[config.mk]
export PLATFORM = asap7
export DESIGN_NAME = conv_window_scheduler
export DESIGN_NICKNAME = d
export VERILOG_FILES = /design/src/rtl/conv_window_scheduler.sv
export SDC_FILE = /design/constraint.sdc
export NUM_CORES = 1
export LEC_CHECK = 0
export BUFFER_PORTS_ARGS = -buffer_cell BUFx2_ASAP7_75t_R
export CORE_UTILIZATION = 25
export CORNER = TC
export DETAILED_ROUTE_END_ITERATION = 16
export PLACE_DENSITY_LB_ADDON = 0.08
export SLEW_MARGIN = 20
export SYNTH_ARGS = -nofsm -noshare
export SYNTH_HDL_FRONTEND = slang
export SYNTH_SLANG_ARGS = --single-unit
[constraint.sdc]
# times in ps, capacitances in fF
create_clock -name clk -period 660 [get_ports clk]
set_input_delay 66 -clock clk [delete_from_list [all_inputs] [get_ports clk]]
set_output_delay 66 -clock clk [all_outputs]
set_load 1 [all_outputs]
[src/rtl/conv_window_scheduler.sv]
// conv_window_scheduler: frame-level sequencer for a window_slider.
// Launches the slider, requests windows one at a time, registers each
// returned window and offers it to the PE array over valid/ready, tagged
// with its output-map row/column.
// Optional build macro: CONV_SCHED_PERF_CNT_EN adds the stall_cycles counter.
//
// state    | meaning
// ---------+-------------------------------------------------------------
// S_IDLE   | waiting for cfg_start
// S_LAUNCH | sl_start pulse to the slider
// S_REQ    | sl_next pulse, one window requested
// S_WAIT   | waiting for sl_valid (or an early sl_done)
// S_ISSUE  | window held on pe_* until pe_ready
// S_DONE   | frame_done pulse, then back to idle
module conv_window_scheduler #(
  parameter int DATA_WIDTH = 8,
  parameter int IMG_H      = 4,
  parameter int IMG_W      = 4,
  parameter int K_H        = 2,
  parameter int K_W        = 2,
  parameter int STRIDE_H   = 1,
  parameter int STRIDE_W   = 1,
  localparam int OUT_H = (IMG_H - K_H) / STRIDE_H + 1,
  localparam int OUT_W = (IMG_W - K_W) / STRIDE_W + 1,
  localparam int N_WIN = OUT_H * OUT_W,
  localparam int RW    = (OUT_H > 1) ? $clog2(OUT_H) : 1,
  localparam int CW    = (OUT_W > 1) ? $clog2(OUT_W) : 1,
  localparam int NW    = ($clog2(N_WIN + 1) > 1) ? $clog2(N_WIN + 1) : 1,
  localparam int WIN_W = DATA_WIDTH * K_H * K_W
) (
  input  logic             clk,
  input  logic             rst,
  input  logic             cfg_start,
  output logic             busy,
  output logic             frame_done,
  output logic             err,
  output logic             sl_start,
  output logic             sl_next,
  input  logic [WIN_W-1:0] sl_window,
  input  logic             sl_valid,
  input  logic             sl_done,
  output logic             pe_valid,
  input  logic             pe_ready,
  output logic [WIN_W-1:0] pe_window,
  output logic [RW-1:0]    pe_row,
  output logic [CW-1:0]    pe_col,
  output logic             pe_last
`ifdef CONV_SCHED_PERF_CNT_EN
  ,
  output logic [15:0]      stall_cycles
`endif
);

  typedef enum logic [2:0] {
    S_IDLE, S_LAUNCH, S_REQ, S_WAIT, S_ISSUE, S_DONE
  } state_t;

  state_t         state;
  logic [NW-1:0]  issued;
  logic [RW-1:0]  row;
  logic [CW-1:0]  col;
  logic           last_win;

  // The window currently held is the final one of the frame.
  assign last_win = (issued == NW'(N_WIN - 1));
  assign pe_last  = pe_valid & last_win;
  assign pe_row   = row;
  assign pe_col   = col;

  // Frame sequencer: state, window/coordinate counters and registered outputs.
  always_ff @(posedge clk or negedge rst) begin
    if (!rst) begin
      state      <= S_IDLE;
      busy       <= 1'b0;
      frame_done <= 1'b0;
      err        <= 1'b0;
      sl_start   <= 1'b0;
      sl_next    <= 1'b0;
      pe_valid   <= 1'b0;
      pe_window  <= '0;
      issued     <= '0;
      row        <= '0;
      col        <= '0;
    end else begin
      sl_start   <= 1'b0;
      sl_next    <= 1'b0;
      frame_done <= 1'b0;
      case (state)
        S_IDLE: begin
          if (cfg_start) begin
            state    <= S_LAUNCH;
            busy     <= 1'b1;
            sl_start <= 1'b1;
            err      <= 1'b0;
            issued   <= '0;
            row      <= '0;
            col      <= '0;
          end
        end
        S_LAUNCH: begin
          state   <= S_REQ;
          sl_next <= 1'b1;
        end
        S_REQ: begin
          state <= S_WAIT;
        end
        S_WAIT: begin
          // A valid window wins over a simultaneous done.
          if (sl_valid) begin
            pe_window <= sl_window;
            pe_valid  <= 1'b1;
            state     <= S_ISSUE;
          end else if (sl_done && (issued < NW'(N_WIN))) begin
            err        <= 1'b1;
            frame_done <= 1'b1;
            state      <= S_DONE;
          end
        end
        S_ISSUE: begin
          if (pe_ready) begin
            pe_valid <= 1'b0;
            issued   <= issued + 1'b1;
            if (col == CW'(OUT_W - 1)) begin
              col <= '0;
              row <= (row == RW'(OUT_H - 1)) ? '0 : row + 1'b1;
            end else begin
              col <= col + 1'b1;
            end
            if (last_win) begin
              frame_done <= 1'b1;
              state      <= S_DONE;
            end else begin
              sl_next <= 1'b1;
              state   <= S_REQ;
            end
          end
        end
        S_DONE: begin
          busy  <= 1'b0;
          state <= S_IDLE;
        end
        default: begin
          busy     <= 1'b0;
          pe_valid <= 1'b0;
          state    <= S_IDLE;
        end
      endcase
    end
  end

`ifdef CONV_SCHED_PERF_CNT_EN
  // Saturating count of cycles the PE leaves an offered window waiting.
  always_ff @(posedge clk or negedge rst) begin
    if (!rst) begin
      stall_cycles <= '0;
    end else if ((state == S_IDLE) && cfg_start) begin
      stall_cycles <= '0;
    end else if (pe_valid && !pe_ready && (stall_cycles != 16'hFFFF)) begin
      stall_cycles <= stall_cycles + 16'd1;
    end
  end
`endif

endmodule

==> results of run 1 <==
[layout by cell type, fill, tap and decap left out, types with 4 or more instances in the layout]
cell         synthesis  final
NOR2x1               4      4
OAI21x1              4      4
INVx1               50     50
BUFx2                1     81
TIEHIx1              1     49
NAND2x1             38     38
OR3x1                6      6
AO21x1               7      7
BUFx4                0      5
AND2x2               4      4
DFFASRHQNx1         49     49
OA21x2              34     34
AND3x1               6      6
[cell type report]
class                   instances  area share, %
well taps                      86          5.525
clock inverters                 1         0.1606
inverters                      51          4.947
flip-flops and latches         49          40.93
tie cells                      49          4.722
clock buffers                   6          1.574
repair buffers                 85          15.19
multi-input cells             123          26.95
[layer usage]
metal,vias up,GRT usage (%)
M5,0,1.924
M1,945,-
M6,0,0
M4,43,2.775
M7,-,0
M2,1303,11.65
M3,128,8.407
[power by group through the flow]
stage | sequential [W] | combinational [W] | clock (W)
2_1_floorplan | 0.000163 | 0.000150 | 0
3_3_place_gp | 0.000174 | 0.000179 | 0
3_5_place_dp | 0.000174 | 0.000180 | 0
4_1_cts | 0.000171 | 0.000181 | 0.0000515
5_1_grt | 0.000174 | 0.000194 | 0.0000542
6_report | 0.000170 | 0.000182 | 0.0000489
[repair_timing]
| item | in CTS | in global routing |
|---|---|---|
| setup buffers | 0 | 0 |
| endpoints found under the hold margin | 0 | 8 |
| hold buffers | 0 | 1 |
| gates resized for setup | 0 | 0 |
[synth_stat cells, types with 3 or more instances]
cell	n	share of area (%)
AND2x2	4	1.0
AND3x1	6	1.5
AND4x1	3	0.88
AO21x1	7	1.8
BUFx12f	3	2.3
BUFx3	4	1.0
DFFASRHQNx1	49	54
INVx1	50	6.3
NAND2x1	38	9.6
NOR2x1	4	1.0
OA21x2	34	10
OAI21x1	4	1.3
OAI22x1	3	1.3
OR3x1	6	1.5
[logic make-up after synthesis]
kind of cell | share of synthesized area (%)
compound gates | 17.99
other cells | 0.1264
buf+inv | 10.83
simple gates | 16.90
xor+xnor | 0.4635
flops | 53.69
[how the worst max path moves through the flow]
stage                                     from                   endpoint  cells after the start
final                     state[2]$_DFFE_PN0P_  pe_window[25]$_DFFE_PN0P_                      6
after global routing      state[2]$_DFFE_PN0P_  pe_window[22]$_DFFE_PN0P_                      6
after CTS                 state[2]$_DFFE_PN0P_  pe_window[23]$_DFFE_PN0P_                      5
after detailed placement  state[2]$_DFFE_PN0P_  pe_window[23]$_DFFE_PN0P_                      5
after global placement    state[2]$_DFFE_PN0P_   pe_window[7]$_DFFE_PN0P_                      5
after floorplan           state[1]$_DFFE_PN0P_   pe_window[0]$_DFFE_PN0P_                      6
[through the flow]
step | area (um^2) | std cells | worst slack (ps) | hold slack, ps
after CTS | 44.41 | 446 | 318.4 | 22.09
after floorplan | 36.70 | 282 | 437.8 | 44.84
after global placement | 43.62 | 439 | 325.9 | 56.68
after global routing | 45.39 | 450 | 303.5 | 15.24
final | 45.39 | 450 | 312.7 | 18.40
after detailed placement | 43.62 | 439 | 319.6 | 56.66
[state kept, by name (all words and copies together) (netlist names), 2 cells and up]
signal	flops
pe_col	2
state	3
pe_row	2
issued	4
pe_window	32
==> out/metrics.csv, run 1 <==
metric,value,unit
hold_viol_final,0,
path_cells,"INVx2, OR4x1, BUFx3, BUFx16f, NAND2x1, OA21x2",
fin_crit,347.3,ps
core_area,136.0,um^2
gp_congestion,0.5028,
rows,43,
cts_root_buffer,BUFx4,
crit_path_end_kind,register,
r2r-end,pe_window[25]$_DFFE_PN0P_,
worstSetupStartpointType,register,
max_slew_margin,64.95,%
vias,2419,
dr_wl_m3,305,um
avgSynthCellArea,0.1479,um^2
hold_path_class,in2async,
grt_setup_unrepaired,no,
first_iter_violations,73,
regArea,18.57,um^2
cp.required,702,ps
crit_fanout,35,
clk_latency,59,ps
drt_wl_total,734,um
skew,3.791,ps
wl_m4,69,um
outcome,"finished, final reports clean",
fin_util,33.36,%
clkTransAtPathRegs,26,ps
fill_cells,679,
p_per_area,8836,nW/um^2
cp.arrival,390,ps
grt_pass1_vias,2269,
reg2reg_slack,313,ps
cts_tree,done,
peakVddDrop,1.927,mV
ys_ff_latch,49,
fin_tns_setup,0,ps
avgRoutedWirePerCell,1.631,um
yosysSeqAreaShare,53.69,%
fin_total_pwr,0.0004010,W
power_frac_seq,42.5,%
cp_slowest_stage_delay,97,ps
critPathSlowestCell,DFFASRHQNx1,
min_period_over_period,52.63,%
synth_cell_types,28,
syn_inst,234,
p_leak,30.57,nW
drc_errors,0,
syn_area,34.60,um^2
antenna_cells,0,
cp.buffers_inverters,3,
combPwrFrac,45.3,%
cts.sink_count,49,
synth_flop_cell,DFFASRHQNx1,
io_pins,81,
die_h,13.76,um
fmax,2879,MHz
r2r_start,state[2]$_DFFE_PN0P_,
critPathTopFamily,buffers and inverters,
floorplan.initialDensity,25.43,%
ant_nets,0,
top_layer_used,M5,
detail_route.first_pass.iterations,2,
critPathKind,reg2reg,
portBuffers,80,
ys.warnings.count,1,
viasPerCell,5.376,
grt_pass1_wl,1183,um
r2r_cells,6,
dieWidth,13.76,um
p_sw_share,35.11,%
htree_num_levels,2,
p_clk_share,12.2,%
cts_max_path_buffers,2,
finalSetupViolCount,0,
multi_input_area,12.23,um^2
drive_gt1_share,37.91,%
power_switching,0.0001408,W
areaGrowthSynthToFinish,31.19,%
wl_m2,329,um
grt_util_all_layers,4.973,%
slew_violations,0,
nets,402,
die_area,189.4,um^2
cap_viol_max_count,0,
synthArstFlopShare,100.0,%
overflow,0,
cts_buffers,5,
worst_pin_slew,112.2,ps
dp_hpwl,516.3,um
grt_max_degree,65,
p_int,0.0002602,W
(Power assumes the default switching activity.)
==> inputs of run 2 (changes only) <==
Clock period 660 ps to 300 ps, I/O delays scaled along.
==> run 2 against run 1 <==
  * Cell count rose by 10%
  * Die area did not move
  * Largest power group unchanged
  * Non-clock buffer count rose by 45
  * Sequential share of layout area fell by 2.7 points
  * Setup slack got worse by 280 ps
==> out/metrics.csv, run 2 (synthesis results as in run 1) <==
metric,value,unit
p_leak,33.31,nW
cts.sink_count,49,
p_per_area,18800,nW/um^2
worstSetupStartpointType,register,
fin_tns_setup,0,ps
min_period_over_period,89.44,%
io_pins,81,
floorplan.initialDensity,25.43,%
grt_pass1_wl,1235,um
final_common_cell,BUFx2,
vias,2588,
max_slew_margin,68.61,%
cp.arrival,238,ps
cts_tree,done,
power_switching,0.0003189,W
avgRoutedWirePerCell,1.526,um
combPwrFrac,46.9,%
core_area,136.0,um^2
first_iter_violations,35,
crit_fanout,6,
die_area,189.4,um^2
grt_pass1_vias,2443,
p_sw_share,34.89,%
cp.required,270,ps
fmax,3727,MHz
dr_wl_m3,319,um
critPathKind,reg2out,
regMostFlops,pe_window,
detail_route.first_pass.iterations,2,
reg_top3,"pe_window: 32 flops, issued: 4 flops, state: 3 flops",
overflow,0,
ant_nets,0,
postPlaceCellArea,44.06,um^2
fin_total_pwr,0.0009140,W
viasPerCell,5.218,
htree_num_levels,2,
slew_violations,0,
skew,3.467,ps
gp_congestion,0.5140,
grt_max_degree,50,
cap_viol_max_count,0,
outcome,"finished, final reports clean",
antenna_cells,0,
power_frac_seq,39.6,%
wl_m4,48,um
cts_max_path_buffers,2,
hold_path_class,in2reg,
p_int,0.0005950,W
rows,43,
areaGrowthSynthToFinish,40.50,%
cts_root_buffer,BUFx4,
dieWidth,13.76,um
drt_wl_total,757,um
largest_reg_flops,32,
clk_latency,60,ps
nets,447,
dp_hpwl,528.9,um
finalSetupViolCount,0,
fin_crit,268.3,ps
die_h,13.76,um
p_clk_share,13.5,%
peakVddDrop,4.489,mV
crit_path_end_kind,output port,
cts_buffers,5,
grt_util_all_layers,5.100,%
drc_errors,0,
grt_setup_unrepaired,no,
clkTransAtPathRegs,29,ps
drive_gt1_share,44.88,%
hold_viol_final,0,
portBuffers,80,
final_cell_mix,"122 x BUFx2, 50 x INVx1, 49 x DFFASRHQNx1, 49 x TIEHIx1, 38 x NAND2x1",
holdWs,5.439,ps
final_cell_area,48.61,um^2
wl_m2,354,um
worst_pin_slew,100.4,ps
-- run 2: cell types whose count changed in the layout (fill, tap and decap cells not counted), sizes merged --
cell  change
BUF      +46
-- run 2: routing by layer --
layer  share of wire [%]  global-route usage (%)  up-vias
M2                    47                   12.42     1401
M4                   6.3                   2.361       41
M3                    42                   8.646      110
M6                     0                       0        0
M5                   4.5                   1.902        0
M1                     -                       -     1036
M7                     0                       0        -
-- run 2: through the flow --
step           util, %  cells  setup slack, ps
6_report         35.73    496            31.69
3_5_place_dp     32.39    444            55.27
4_1_cts          34.88    485            27.75
2_1_floorplan        -    282            77.82
3_3_place_gp     32.39    444            53.25
5_1_grt          35.73    496            21.74
-- run 2: path summary, 6_finish.rpt --
path,to,slack [ps],depth (start not counted),start
hold reg to reg,pe_row[1]$_DFFE_PN0P_,56,1,pe_row[1]$_DFFE_PN0P_
max in group asynchronous,pe_window[18]$_DFFE_PN0P_,242,5,rst
hold / removal,pe_window[19]$_DFFE_PN0P_,5,3,sl_window[19]
min in group asynchronous,pe_window[23]$_DFFE_PN0P_,12,4,rst
setup / recovery,pe_last,32,3,issued[0]$_DFFE_PN0P_
setup reg to reg,pe_window[10]$_DFFE_PN0P_,49,4,state[0]$_DFFE_PN0P_
-- run 2: worst max-delay path, stage by stage, from the launching register on --
cell and delay (ps):
DFFASRHQNx1 82, AND3x1 48, AND3x1 29, BUFx2 19
-- run 2: cell type report --
cell class / instances / area, um^2
multi-input combinational: 123 / 12.23
inverter: 51 / 2.245
clock buffer: 7 / 0.8894
timing repair buffer: 130 / 9.914
tap: 86 / 2.508
sequential: 49 / 18.57
clock inverter: 1 / 0.1021
tie: 49 / 2.143
fill: 726 / 87.44
-- run 2: power groups by stage --
| stage | Clock, W | Sequential (W) | Combinational [W] |
|---|---|---|---|
| finish | 0.000123 | 0.000361 | 0.000429 |
| global route | 0.000134 | 0.000368 | 0.000457 |
| CTS | 0.000129 | 0.000363 | 0.000431 |
| detailed placement | 0 | 0.000369 | 0.000422 |
| global placement | 0 | 0.000370 | 0.000421 |
| floorplan | 0 | 0.000358 | 0.000330 |
-- run 2: timing repair --
item	CTS	global route
hold buffers	33	9
gates resized for setup	0	0
hold endpoints to repair	33	19
setup buffers	0	0
